--- config.mk ---
export PLATFORM = ihp-sg13g2
export DESIGN_NAME = traffic_ctrl
export DESIGN_NICKNAME = d
export VERILOG_FILES = /design/src/rtl/traffic_ctrl.sv
export SDC_FILE = /design/constraint.sdc
export NUM_CORES = 1
export LEC_CHECK = 0
export BUFFER_PORTS_ARGS = -buffer_cell sg13g2_buf_4
export CORE_AREA = 24 24 87 90
export DETAILED_ROUTE_END_ITERATION = 10
export DIE_AREA = 0 0 111 114
export PLACE_DENSITY = 0.79
export SLEW_MARGIN = 20
export SYNTH_ARGS = -nofsm -noshare
export SYNTH_HDL_FRONTEND = slang
export SYNTH_SLANG_ARGS = --single-unit
--- constraint.sdc ---
create_clock -name clk -period 2.37 [get_ports clk]
set_input_delay 0.1185 -clock clk [delete_from_list [all_inputs] [get_ports clk]]
set_output_delay 0.1185 -clock clk [all_outputs]
set_load 0.1 [all_outputs]
--- src/rtl/traffic_ctrl.sv ---
// Timed two-road intersection controller: road 1 rests on green, road 2 served on latched sensor demand.
// Optional night-flash mode is built when TRAFFIC_FLASH_EN is defined (adds the flash input and FLASH state).
`timescale 1ns/1ps
module traffic_ctrl #(
  parameter int TICK_DIV = 4,
  parameter int TW       = 8,
  parameter int GREEN1_T = 3,
  parameter int GREEN2_T = 2,
  parameter int YELLOW_T = 2,
  parameter int ALLRED_T = 1
) (
  input  logic       clk,
  input  logic       rst_n,
  input  logic       s2,
`ifdef TRAFFIC_FLASH_EN
  input  logic       flash,
`endif
  output logic       g1,
  output logic       y1,
  output logic       r1,
  output logic       g2,
  output logic       y2,
  output logic       r2,
  output logic [2:0] phase,
  output logic       req_pend
);

  localparam int PW = (TICK_DIV > 1) ? $clog2(TICK_DIV) : 1;
  localparam logic [PW-1:0] PRESC_MAX = PW'(TICK_DIV - 1);
  localparam logic [TW-1:0] LD_G1 = TW'(GREEN1_T - 1);
  localparam logic [TW-1:0] LD_G2 = TW'(GREEN2_T - 1);
  localparam logic [TW-1:0] LD_Y  = TW'(YELLOW_T - 1);
  localparam logic [TW-1:0] LD_AR = TW'(ALLRED_T - 1);

  typedef enum logic [2:0] {
    S_G1   = 3'd0,
    S_Y1   = 3'd1,
    S_AR12 = 3'd2,
    S_G2   = 3'd3,
    S_Y2   = 3'd4,
`ifdef TRAFFIC_FLASH_EN
    S_AR21 = 3'd5,
    S_FLASH = 3'd6
`else
    S_AR21 = 3'd5
`endif
  } state_t;

  state_t          r_state;
  state_t          w_nxt;
  logic [PW-1:0]   r_presc;
  logic [TW-1:0]   r_timer;
  logic [5:0]      r_lamps;
  logic            r_req;
  logic            r_g1_min;
  logic            w_tick;
  logic            w_expired;
  logic            w_chg;

  // Lamp vector order: {g1, y1, r1, g2, y2, r2}
  function automatic logic [5:0] lamps_of(input state_t s);
    case (s)
      S_G1:    lamps_of = 6'b100_001;
      S_Y1:    lamps_of = 6'b010_001;
      S_G2:    lamps_of = 6'b001_100;
      S_Y2:    lamps_of = 6'b001_010;
`ifdef TRAFFIC_FLASH_EN
      S_FLASH: lamps_of = 6'b010_001;
`endif
      default: lamps_of = 6'b001_001;
    endcase
  endfunction

  function automatic logic [TW-1:0] load_of(input state_t s);
    case (s)
      S_G1:       load_of = LD_G1;
      S_G2:       load_of = LD_G2;
      S_Y1, S_Y2: load_of = LD_Y;
      default:    load_of = LD_AR;
    endcase
  endfunction

  assign w_tick    = (r_presc == PRESC_MAX);
  assign w_expired = (r_timer == '0) && w_tick;
  assign w_chg     = (w_nxt != r_state);

  always_comb begin
    w_nxt = r_state;
    case (r_state)
      S_AR21: if (w_expired) w_nxt = S_G1;
      // Minimum green may already be over; then demand alone moves us on
      S_G1:   if ((r_g1_min || w_expired) && r_req) w_nxt = S_Y1;
      S_Y1:   if (w_expired) w_nxt = S_AR12;
      S_AR12: if (w_expired) w_nxt = S_G2;
      S_G2:   if (w_expired) w_nxt = S_Y2;
      S_Y2:   if (w_expired) w_nxt = S_AR21;
`ifdef TRAFFIC_FLASH_EN
      S_FLASH: if (!flash) w_nxt = S_AR21;
`endif
      default: w_nxt = S_AR21;
    endcase
`ifdef TRAFFIC_FLASH_EN
    if (flash) w_nxt = S_FLASH;
`endif
  end

  always_ff @(posedge clk or negedge rst_n) begin
    if (!rst_n) begin
      r_state  <= S_AR21;
      r_presc  <= '0;
      r_timer  <= LD_AR;
      r_lamps  <= 6'b001_001;
      r_req    <= 1'b0;
      r_g1_min <= 1'b0;
    end else begin
      if (w_chg) begin
        r_state  <= w_nxt;
        r_presc  <= '0;
        r_timer  <= load_of(w_nxt);
        r_lamps  <= lamps_of(w_nxt);
        r_g1_min <= 1'b0;
      end else begin
        r_presc <= w_tick ? '0 : r_presc + 1'b1;
        if (w_tick && (r_timer != '0)) r_timer <= r_timer - 1'b1;
        if ((r_state == S_G1) && w_expired) r_g1_min <= 1'b1;
`ifdef TRAFFIC_FLASH_EN
        if ((r_state == S_FLASH) && w_tick) r_lamps <= r_lamps ^ 6'b010_001;
`endif
      end

      // Clear on G2 entry takes priority over a simultaneous sensor hit
      if ((w_nxt == S_G2) && (r_state != S_G2)) begin
        r_req <= 1'b0;
`ifdef TRAFFIC_FLASH_EN
      end else if (s2 && (r_state != S_G2) && (r_state != S_FLASH)) begin
`else
      end else if (s2 && (r_state != S_G2)) begin
`endif
        r_req <= 1'b1;
      end
    end
  end

  assign {g1, y1, r1, g2, y2, r2} = r_lamps;
  assign phase    = r_state;
  assign req_pend = r_req;

endmodule

Word level (Yosys, flattened, before mapping)

Cells that the tools add are included.
W data, S select, Z words.

Reduce and logical (&&, ||, !) cells: 15
Muxes and demuxes: 17
Add/sub/neg operators: 2
Eq/ne operators: 11

Operators with widths:

| kind                  | number |
|---|---|
| $pmux W6 S4           | 1 |
| $mux W3               | 6 |
| $pmux W3 S6           | 1 |
| $mux W8               | 2 |
| $eq A3 B2 Y1 const B  | 3 |
| $eq A3 B3 Y1 const B  | 3 |
| $logic_not A8 Y1      | 1 |
| $reduce_bool A8 Y1    | 1 |
| $sub A8 B1 Y8 const B | 1 |
| $eq A3 B1 Y1 const B  | 2 |
| $logic_and A1 B1 Y1   | 6 |
| $logic_not A3 Y1      | 2 |
| $reduce_bool A2 Y1    | 3 |
| $mux W1               | 4 |
| $mux W2               | 2 |
| $pmux W2 S2           | 1 |
| $ne A3 B2 Y1 const B  | 1 |
| $ne A3 B3 Y1          | 1 |
| $reduce_or A3 Y1      | 1 |
| $add A2 B1 Y2 const B | 1 |
| $eq A2 B2 Y1 const B  | 1 |
| $logic_or A1 B1 Y1    | 1 |

Register bits: 21
Input port bits: 3
Word-level logic and storage cells: 51

Logic depth before layout (Yosys ltp)

Gate-level depths: netlist of run 1.

Depth in word-level cells: 10
Depth in mapped cells: 7
Gate-level depth less buffers: 5

Worst setup path after synthesis of run 1

No wires, ideal clock.

Path kind: flip-flop to flip-flop
Start: register r_state[1], in the netlist phase[1]
End: register r_timer[1]
Setup slack: 1.061 ns
Setup time: 0.138 ns
Arrival time: 1.171 ns
Stages on the path, launching flop included: 8
Required time: 2.232 ns
Period minus slack after synthesis: 1.309 ns
Path through: dfrbpq_1 > buf_8 > nor2b_2 > a221oi_1 > a21o_1 > buf_8 > nand2b_1 > a221oi_1

Cells in the longest elaborated chain, start to end: 6

Ends and longest elaborated chain:

| element                                    | RTL line | source |
|---|---|---|
| from (decl)                                | 49       | `state_t r_state;` |
| from (signal assigned)                     | 117      | `r_state <= w_nxt;` |
| $eq A3 B3 Y1, or another cell as far along | 89       | `case (r_state)` |
| $pmux W3 S6                                | 89       |  |
| $eq A3 B2 Y1, or another cell as far along | 75       | `case (s)` |
| $reduce_or A3 Y1 (no line)                 | n/a      |  |
| $pmux W2 S2                                | 75       |  |
| $mux W8                                    | 116      | `if (w_chg) begin` |
| to (signal assigned)                       | 119      | `r_timer <= load_of(w_nxt);` |
| to (signal assigned)                       | 124      | `if (w_tick && (r_timer != '0)) r_timer <= r_timer - 1'b1;` |
| to (decl)                                  | 52       | `logic [TW-1:0] r_timer;` |

Parallel ways exist; a longest one is shown, timed or not.
A chain may end at the register's enable or synchronous reset.

Final worst setup path of run 1

Start: register r_presc[0]
End: register r_timer[1]

Cells in the longest elaborated chain, start to end: 10

Ends and longest elaborated chain:

| element                                    | RTL line | source |
|---|---|---|
| from (decl)                                | 51       | `logic [PW-1:0] r_presc;` |
| from (signal assigned)                     | 123      | `r_presc <= w_tick ? '0 : r_presc + 1'b1;` |
| $eq A2 B2 Y1 *                             | 83       | `assign w_tick = (r_presc == PRESC_MAX);` |
| $logic_and A1 B1 Y1                        | 84       | `assign w_expired = (r_timer == '0) && w_tick;` |
| $logic_or A1 B1 Y1                         | 92       | `S_G1: if ((r_g1_min \|\| w_expired) && r_req) w_nxt = S_Y1;` |
| $logic_and A1 B1 Y1                        | 92       |  |
| $mux W3                                    | 92       |  |
| $pmux W3 S6                                | 89       |  |
| $eq A3 B2 Y1, or another cell as far along | 75       |  |
| $reduce_or A3 Y1 (no line)                 | n/a      |  |
| $pmux W2 S2                                | 75       |  |
| $mux W8                                    | 116      |  |

Every way passes the cells marked *; elsewhere a longest branch is shown, timed or not.

==> out/qor.txt, run 1 <==
status = finished clean
initial antenna violation count = 0
routed wl Metal3 = 1.68 mm
CTS tree = built
Post-DP HPWL = 2.84 mm
aggregate global-route resource usage = 4.55%
synth-to-layout area growth = 8.88%
Die Ht = 114 um
vias in the first global route = 1,043
pins over their fanout limit = 0
Top Metal Used = Metal4
first-pass GRT wire length = 6.28 mm
WL Metal2 = 1.95 mm
Seq/Total Area, Yosys = 47.5%
critical path cell sequence = nand3b_1 -> nor2_1 -> a21o_1 -> buf_1 -> nand2b_1 -> a221oi_1
Worst-Margin Slew = 0.340 ns
CTS sink cnt = 21
WP data arrival = 1.52 ns
Crit path largest cell delay = 0.31 ns
die footprint = 12,700 sq um
Hold-fix buffers, CTS = 0
Synth warnings = 1
CTS root buffer = buf_2
largest family of logic cells by synthesized area = simple AND/OR/NAND/NOR gates
Slowest-stage cell, CP = nand3b_1
# fillers = 208
Worst-Skew Late Latency = 0.22 ns
DRT iter0 DRCs = 104
post-CTS sizing = 0
Post-Route Skew = 0.0243 ns
Simple-Gate Fraction of Synth Area = 29.3%
Min-Delay Path Class = in2reg
period utilisation layout = 60.7%
Routability Congestion = 0.493
# DRC = 0
Max-cap violations = 0
nets@finish = 159
clock slew at reported path FFs = 0.09 ns
postcts setup bufs = 0
# diodes = 0
core area = 3800 sq um
I/O pin total = 13
WL final = 3.75 mm
htree depth = 2
Final Max Slew Viols = 0
post-layout util = 62.0%
Fmax achieved = 695 MHz
CTS Buffer Depth = 2
Vias/cell = 6.53
synthesized area = 2170 sq um
Synth Register Bits = 21
final setup fails = 0
grt ovf = 0
Worst setup EP type = register
max_slew headroom = 86.4%
Tapcells = 0
CTS Buf Count = 5
syn_nets = 138
Fin Setup TNS = 0 ns
crit path kind = reg2reg
Mapped Avg Cell Area = 16.0 sq um
RSZ-0062 raised after global routing = no
Mapped Cells = 135
worst-path maximum fanout = 8
xor/xnor cell area share of the yosys netlist = 2.01%
cell row count = 16
P per Cell Area = 616 nW/um^2
WL/cell = 23.9 um
Starting Density = 57.0%
via count = 1,025
Critical Path RT = 2.45 ns
library cells used by synthesis = 33
mux contribution to synthesized area = 0.838%
Pre-Repair DR Iteration Count = 4
share of layout cells above drive strength 1 = 15.9%
Worst VDD drop = 0.00454 V
final hold violation count = 0
post-synthesis compound-gate area fraction = 13.3%
largest net degree at the start of global routing = 9
DR WL Metal4 = 111 um
Port Buffers = 12
CP Launch Type = register
Period minus WS final = 1.44 ns
post-route ant nets = 0
Die Span X = 111 um
Static Leak = 99.1 nW
top_reg_cell synth = dfrbpq_1
==> per-layer routing <==
| metal | global-route usage (%) | vias up |
|---|---|---|
| Metal5 | 0 | - |
| Metal4 | 0 | 0 |
| Metal3 | 7.16 | 29 |
| Metal2 | 11.6 | 471 |
| Metal1 | - | 525 |
==> cell usage after synthesis (3+ instances only) <==
master | n | area share [%]
dfrbpq_1 | 21 | 47
nor2_1 | 15 | 5.0
nand2_1 | 14 | 4.7
o21ai_1 | 11 | 4.6
a21oi_1 | 9 | 3.8
inv_1 | 8 | 2.0
nand3_1 | 8 | 3.4
nand2b_1 | 6 | 2.5
nand3b_1 | 5 | 2.9
nor2b_1 | 4 | 1.7
a221oi_1 | 3 | 2.0
buf_8 | 3 | 3.3
==> layout by cell type, fill, tap and decap left out, types with 2 or more instances in the layout <==
cell,Yosys,routed
nand2_1,14,14
nor3_1,2,2
a22oi_1,2,2
nand4_1,2,2
nand2b_1,6,6
nor4_2,2,2
nor2_1,15,15
a221oi_1,3,3
xnor2_1,2,2
buf_2,1,5
nor2b_1,4,4
dfrbpq_1,21,21
a21oi_1,9,9
inv_1,8,11
buf_1,1,8
o21ai_1,11,11
nand3b_1,5,5
and2_1,2,2
a21oi_2,2,2
nand3_1,8,8
buf_4,1,12
==> flip-flops by register name (all words and copies together) (netlist names) <==
register,count
phase,3
req_pend,1
r_presc,2
r_g1_min,1
r_timer,8
r_lamps,6
==> cells by family (layout without fill, tap and decap cells) <==
kind of cell    after synthesis  in the layout
flops                        21             21
mux                           1              1
xor+xnor                      3              3
buf+inv                      15             37
compound gates               28             28
simple gates                 67             67
==> layout make-up <==
cell class,count,area (sq um),area share [%]
Timing Repair Buffer,20,232,9.85
Multi-Input combinational cell,99,985,41.8
Inverter,9,50.8,2.15
Clock inverter,3,16.3,0.692
Clock buffer,5,45.4,1.92
Sequential cell,21,1030,43.6
==> final timing paths <==
path                                  from    endpoint  slack (ns)  depth (start not counted)
worst max-delay path            r_presc[0]  r_timer[1]        0.93                          6
worst min-delay path                    s2    req_pend        0.06                          3
worst max register to register  r_presc[0]  r_timer[1]        0.93                          6
worst min register to register  r_presc[0]  r_presc[0]        0.30                          1
max in group asynchronous            rst_n  r_lamps[2]        1.94                          2
min in group asynchronous            rst_n  r_lamps[1]        0.10                          1
==> worst max-delay path: cells and delay by family (launching register included) <==
kind                   cells  cell delay (ns)
buffers and inverters      1             0.19
flip-flops                 1             0.22
AND/OR/NAND/NOR            3             0.55
AO/OA/AOI/OAI              2             0.36
==> metrics by stage <==
stage / area [sq um] / worst slack (ns) / power [mW] / hold slack (ns) / std cells
3_5_place_dp: 2300 / 0.920 / 1.33 / 0.291 / 149
3_3_place_gp: 2300 / 1.01 / 1.31 / 0.284 / 149
6_report: 2360 / 0.932 / 1.45 / 0.0624 / 157
2_1_floorplan: 2170 / 1.06 / 1.22 / 0.216 / 135
4_1_cts: 2360 / 0.929 / 1.46 / 0.0557 / 157
5_1_grt: 2360 / 0.806 / 1.54 / 0.0736 / 157
==> power by group <==
group	internal [mW]	total, mW	switching [mW]
clock	0.0461	0.128	0.0819
sequential	0.623	0.684	0.0606
combinational	0.208	0.642	0.434
Note: power is estimated with default switching activity, not from simulation.
==> run 2, diff against run 1 <==
--- a/config.mk
+++ b/config.mk
@@ -5,11 +5,12 @@
 export SDC_FILE = /design/constraint.sdc
 export NUM_CORES = 1
 export LEC_CHECK = 0
+export ABC_AREA = 1
 export BUFFER_PORTS_ARGS = -buffer_cell sg13g2_buf_4
 export CORE_AREA = 24 24 87 90
 export DETAILED_ROUTE_END_ITERATION = 10
 export DIE_AREA = 0 0 111 114
-export PLACE_DENSITY = 0.79
+export PLACE_DENSITY = 0.74
 export SLEW_MARGIN = 20
 export SYNTH_ARGS = -nofsm -noshare
 export SYNTH_HDL_FRONTEND = slang
==> constraint.sdc (replaced) <==
create_clock -name clk -period 1.5 [get_ports clk]
set_input_delay 0.075 -clock clk [delete_from_list [all_inputs] [get_ports clk]]
set_output_delay 0.075 -clock clk [all_outputs]
set_load 0.1 [all_outputs]
==> run 2 against run 1 <==
- via count shrank 12%
- die area is the same
- largest power group unchanged
- utilization grew 1.5 points
- highest routed layer unchanged
- flip-flop and latch count is the same
- first-iteration DRC count grew 4.8%
- non-clock buffer count grew 15
- worst hold slack lost 0.0017 ns
==> out/qor.txt, run 2 <==
Post-DP HPWL = 2.33 mm (-18%)
Worst VDD drop = 0.00247 V (-45%)
most common cell after layout, fill and taps aside = buf_1
final hold violation count = 0 (unchanged)
Hold-fix buffers, CTS = 0 (unchanged)
routed wl Metal3 = 1.27 mm (-24%)
library cells used by synthesis = 20 (-39%)
share of layout cells above drive strength 1 = 31.3% (+15 points)
CTS tree = built
Synth area leader = dfrbpq_1
die footprint = 12,700 sq um (unchanged)
post-route ant nets = 0 (unchanged)
Fmax achieved = 673 MHz (-3.2%)
Post-Route Skew = 0.00770 ns (-0.0166 ns)
Seq/Total Area, Yosys = 52.6% (+5.2 points)
WL Metal2 = 1.81 mm (-7.4%)
Die Ht = 114 um (unchanged)
nets@finish = 168 (+5.7%)
status = finished clean
Worst setup EP type = register
synthesized area = 1950 sq um (-9.8%)
Pre-Repair DR Iteration Count = 4 (unchanged)
DRT iter0 DRCs = 109 (+4.8%)
Max-cap violations = 0 (unchanged)
clock slew at reported path FFs = 0.07 ns (-0.02 ns)
max reg flops = 8 (unchanged)
I/O pin total = 13 (unchanged)
grt ovf = 0 (unchanged)
top_reg_cell synth = dfrbpq_1
Min-Delay Path Class = in2reg
Synth warnings = 1 (unchanged)
# diodes = 0 (unchanged)
WP data arrival = 1.56 ns (+0.04 ns)
share of the synthesized area in the top cell type = 52.6% (+5.2 points)
Mapped Avg Cell Area = 15.6 sq um (-2.6%)
WL final = 3.27 mm (-13%)
largest reg by FF count = r_timer
placed inst area = 2160 sq um (-6.1%)
CP Depth = 12 (+6)
most frequent cell after synthesis = dfrbpq_1
Crit path largest cell delay = 0.20 ns (-0.11 ns)
Slowest-stage cell, CP = dfrbpq_2
post-layout util = 63.5% (+1.5 points)
initial antenna violation count = 0 (unchanged)
# DRC = 0 (unchanged)
Tapcells = 0 (unchanged)
Critical Path Most Common Cell = nand3_1
area of the multi-input gates = 822 sq um (-17%)
Final Max Slew Viols = 0 (unchanged)
Mapped Cells = 125 (-7.4%)
syn_nets = 128 (-7.2%)
synth-to-layout area growth = 23.6%
R2R depth = 12 (+6)
Period minus WS final = 1.49 ns (+0.0469 ns)
Vias/cell = 5.45 (-16%)
CTS Buffer Depth = 2 (unchanged)
final instance area = 2410 sq um (+2.4%)
Synth Register Bits = 21 (unchanged)
critical path cell sequence = nor2_2 -> nand3_1 -> nor4_2 -> nand3_1 -> buf_2 -> nand3_1 -> nand3_1 -> nand2_2 -> nor2_2 -> buf_2 -> nand2_2 -> nor2b_1
crit path kind = reg2reg
CTS Buf Count = 5 (unchanged)
DR WL Metal4 = 191 um (+72%)
Fin Setup TNS = 0 ns (unchanged)
pins over their fanout limit = 0 (unchanged)
RSZ-0062 raised after global routing = yes
final setup fails = 0 (unchanged)
Static Leak = 98.7 nW (-0.46%)
Area contributors post-synth = dfrbpq_1 53%, nand2_1 7.1%, nor2_1 5.6%
worst-path maximum fanout = 4 (-4)
cell row count = 16 (unchanged)
core area = 3800 sq um (unchanged)
period utilisation layout = 99.0% (+38 points)
Worst-Skew Late Latency = 0.20 ns (-0.02 ns)
first-pass GRT wire length = 4.98 mm (-21%)
most frequent cells after synthesis = 21 x dfrbpq_1, 19 x nand2_1, 16 x inv_1
Port Buffers = 12 (unchanged)
WHS Path Cells = 3 (unchanged)
CP Launch Type = register
vias in the first global route = 838 (-20%)
aggregate global-route resource usage = 3.71% (-0.85 points)
CTS sink cnt = 21 (unchanged)
WL/cell = 19.7 um (-17%)
Starting Density = 51.4% (-5.6 points)
P per Cell Area = 385 nW/um^2 (-37%)
cell family with most CP delay = simple AND/OR/NAND/NOR gates
via count = 905 (-12%)
htree depth = 2 (unchanged)
# fillers = 211 (+1.4%)
register area = 1040 sq um (+0.71%)
CTS root buffer = buf_2
Die Span X = 111 um (unchanged)
largest net degree at the start of global routing = 9 (unchanged)
Critical Path RT = 1.58 ns (-0.87 ns)
Worst Hold Slack = 0.0607 ns (-0.00174 ns)
WP buf/inv = 2 (+1)
max_slew headroom = 91.1% (+4.6 points)
commonest non-fill, non-tap cells in the layout = 19 x buf_1, 17 x dfrbpq_1, 16 x inv_1
Routability Congestion = 0.460 (-6.7%)
Worst-Margin Slew = 0.224 ns (-0.116 ns)
==> run 2: metal layers <==
| metal | part of all wire [%] | GRT usage, % | up-vias |
|---|---|---|---|
| Metal1 | - | - | 493 |
| Metal2 | 55 | 10.3 | 388 |
| Metal3 | 39 | 5.20 | 24 |
| Metal4 | 5.8 | 0 | 0 |
| Metal5 | 0 | 0 | - |
==> run 2: worst paths after layout <==
check | startpoint | to | slack [ns]
worst max-delay path | r_timer[0] | r_timer[1] | 0.01
worst min-delay path | s2 | req_pend | 0.06
worst max register to register | r_timer[0] | r_timer[1] | 0.01
worst min register to register | r_presc[0] | r_presc[0] | 0.28
max in group asynchronous | rst_n | r_timer[7] | 1.12
min in group asynchronous | rst_n | r_lamps[2] | 0.08
==> run 2: cell type report <==
cell class / instances / area share [%]
Sequential cell: 21 / 42.9
Multi-Input combinational cell: 83 / 34.0
Timing Repair Buffer: 35 / 15.6
Inverter: 19 / 4.88
Clock buffer: 5 / 1.88
Clock inverter: 3 / 0.676
==> run 2: logic make-up (layout without fill, tap and decap cells) <==
group	count (synthesis)	after routing	synth area share [%]
simple gates	62	62	27.3
xor+xnor	8	8	5.94
compound gates	13	13	6.13
buf+inv	21	62	7.99
flops	21	21	52.6
==> run 2: report_power, final <==
group	total [mW]	internal [mW]	switching, mW
sequential	0.726	0.726	0.00000172
clock	0.194	0.0726	0.121
combinational	0.0109	0.00347	0.00742
==> run 2: timing repair <==
item	CTS	global route
setup buffers	4	11
pin swaps	2	7
gates resized for setup	0	25
setup endpoints to repair	10	17
==> run 2: worst reg2reg max path, delay by kind of cell, from the launching register on <==
kind                   cells  stage delay, ns
and+or+nand+nor           10            0.94
buffers and inverters      2            0.22
DFF                        1            0.20
==> run 2: stage by stage <==
step / std cells / power (mW) / setup slack (ns)
finish: 166 / 0.931 / 0.0147
global route: 166 / 0.960 / -0.132
global placement: 143 / 0.749 / 0.0371
detailed placement: 143 / 0.749 / -0.00816
CTS: 155 / 0.936 / 0.0108
floorplan: 125 / 0.739 / 0.0256
==> run 3, diff against run 2 <==
--- a/config.mk
+++ b/config.mk
@@ -5,12 +5,11 @@
 export SDC_FILE = /design/constraint.sdc
 export NUM_CORES = 1
 export LEC_CHECK = 0
-export ABC_AREA = 1
 export BUFFER_PORTS_ARGS = -buffer_cell sg13g2_buf_4
 export CORE_AREA = 24 24 87 90
 export DETAILED_ROUTE_END_ITERATION = 10
 export DIE_AREA = 0 0 111 114
-export PLACE_DENSITY = 0.74
+export PLACE_DENSITY = 0.79
 export SLEW_MARGIN = 20
 export SYNTH_ARGS = -nofsm -noshare
 export SYNTH_HDL_FRONTEND = slang
==> run 3 against run 2 <==
- worst hold slack lost 0.023 ns
- count of clock-buffer cells in the layout is the same
- sequential power grew 50%
==> out/qor.txt, run 3 (synthesis gave the netlist of run 1 again) <==
sw frac = 39.4% (+26 points)
post-CTS sizing = 0 (unchanged)
Worst-Margin Slew = 0.330 ns (+0.105 ns)
Clk network pwr share = 8.4% (-12 points)
nets@finish = 161 (-4.2%)
Post-DP HPWL = 2.92 mm (+25%)
WL Metal2 = 1.92 mm (+6.4%)
largest reg by FF count = r_timer
most common cell after layout, fill and taps aside = dfrbpq_1
WHS Path Cells = 3 (unchanged)
share of layout cells above drive strength 1 = 15.7% (-16 points)
Static Leak = 101 nW (+1.9%)
die footprint = 12,700 sq um (unchanged)
worst-path maximum fanout = 7 (+3)
WL final = 3.80 mm (+16%)
crit path kind = reg2reg
postcts setup bufs = 0 (-4)
Fmax achieved = 770 MHz (+14%)
period utilisation layout = 86.5% (-12 points)
I/O pin total = 13 (unchanged)
routed wl Metal3 = 1.70 mm (+34%)
Vias/cell = 6.43 (+18%)
Die Span X = 111 um (unchanged)
R2R depth = 5 (-7)
via count = 1,023 (+13%)
CTS Buf Count = 5 (unchanged)
Fin Setup TNS = 0 ns (unchanged)
Port Buffers = 12 (unchanged)
synth-to-layout area growth = 9.55%
Worst VDD drop = 0.00793 V (+220%)
CP Launch Type = register
pins over their fanout limit = 0 (unchanged)
Worst setup EP type = register
Final Max Slew Viols = 0 (unchanged)
Starting Density = 57.0% (+5.6 points)
htree depth = 2 (unchanged)
Period minus WS final = 1.30 ns (-0.187 ns)
final setup fails = 0 (unchanged)
WP data arrival = 1.39 ns (-0.17 ns)
first-pass GRT wire length = 6.39 mm (+28%)
final instance area = 2370 sq um (-1.7%)
R2R Path End = r_timer[0]
Min-Delay Path Class = in2reg
final hold violation count = 0 (unchanged)
CTS sink cnt = 21 (unchanged)
WL/cell = 23.9 um (+21%)
core area = 3800 sq um (unchanged)
Seq pwr share = 47.2% (-31 points)
Tapcells = 0 (unchanged)
aggregate global-route resource usage = 4.59% (+0.89 points)
grt ovf = 0 (unchanged)
max_slew headroom = 86.9% (-4.2 points)
Critical Path RT = 1.59 ns (about the same)
status = finished clean
Post-Route Skew = 0.0144 ns (+0.00672 ns)
largest net degree at the start of global routing = 9 (unchanged)
max reg flops = 8 (unchanged)
min-delay src = s2
DR WL Metal4 = 155 um (-19%)
R2R setup slack = 0.20 ns (+0.19 ns)
Die Ht = 114 um (unchanged)
RSZ-0062 raised after global routing = no
CTS Buffer Depth = 2 (unchanged)
initial antenna violation count = 0 (unchanged)
Worst Hold Endpoint = req_pend
vias in the first global route = 1,049 (+25%)
CTS tree = built
CTS root buffer = buf_2
commonest non-fill, non-tap cells in the layout = 21 x dfrbpq_1, 15 x nor2_1, 14 x nand2_1
Routability Congestion = 0.489 (+6.4%)
# diodes = 0 (unchanged)
# DRC = 0 (unchanged)
Logic pwr share = 44.3% (+43 points)
Pre-Repair DR Iteration Count = 4 (unchanged)
Worst-Skew Late Latency = 0.20 ns (about the same)
DRT iter0 DRCs = 110 (+0.92%)
NetSw = 905 uW (+600%)
placed inst area = 2310 sq um (+7.1%)
cell row count = 16 (unchanged)
clock slew at reported path FFs = 0.08 ns (about the same)
worst r2r src = r_timer[0]
Max-cap violations = 0 (unchanged)
Internal = 1.39 mW (+74%)
post-route ant nets = 0 (unchanged)
P per Cell Area = 968 nW/um^2 (+150%)
Hold-fix buffers, CTS = 0 (unchanged)
==> run 3: through the flow <==
stage	hold WS [ns]	worst slack [ns]	instances	utilization, %	power, mW
2_1_floorplan	0.172	0.191	135	-	1.94
3_3_place_gp	0.249	0.288	151	60.8	2.09
3_5_place_dp	0.260	0.220	151	60.8	2.12
4_1_cts	0.0364	0.217	159	62.4	2.30
5_1_grt	0.0175	0.0410	159	62.4	2.44
6_report	0.0373	0.202	159	62.4	2.30
==> run 3: layout make-up <==
type | instances | area [sq um]
clock buffer | 5 | 45.4
clock inverter | 3 | 16.3
fill | 201 | 1430
inverter | 9 | 50.8
multi-input combinational | 99 | 985
sequential | 21 | 1030
timing repair buffer | 22 | 247
==> run 3: power groups by stage <==
stage	Clock, mW	Sequential, mW	Combinational, mW
4_1_cts	0.198	1.09	1.02
6_report	0.194	1.09	1.02
3_5_place_dp	0	1.10	1.01
2_1_floorplan	0	1.20	0.738
3_3_place_gp	0	1.09	0.997
5_1_grt	0.226	1.10	1.11
==> run 3: worst max-delay path by stage <==
stage,from,end,slack (ns),cells past startpoint
after floorplan,phase[1],r_timer[1],0.19,7
after global placement,r_presc[0],r_lamps[0],0.29,5
after detailed placement,r_presc[0],r_lamps[0],0.22,5
after CTS,r_timer[0],r_lamps[0],0.22,5
after global routing,r_presc[0],r_timer[0],0.04,5
final,r_timer[0],r_timer[0],0.20,5
==> run 3: worst max-delay path: stages (launching register included) <==
cell and delay [ns]:
dfrbpq_1 0.21, nand3b_1 0.26, nand3b_1 0.36, a22oi_1 0.18
or3_1 0.13, o21ai_1 0.05
==> run 3: per-layer routing <==
layer   global-route usage, %  share of wire, %  up-vias
Metal1                      -                 -      530
Metal2                   11.6                51      458
Metal3                   7.19                45       32
Metal4                  0.231               4.1        3
Metal5                      0              0.42        -
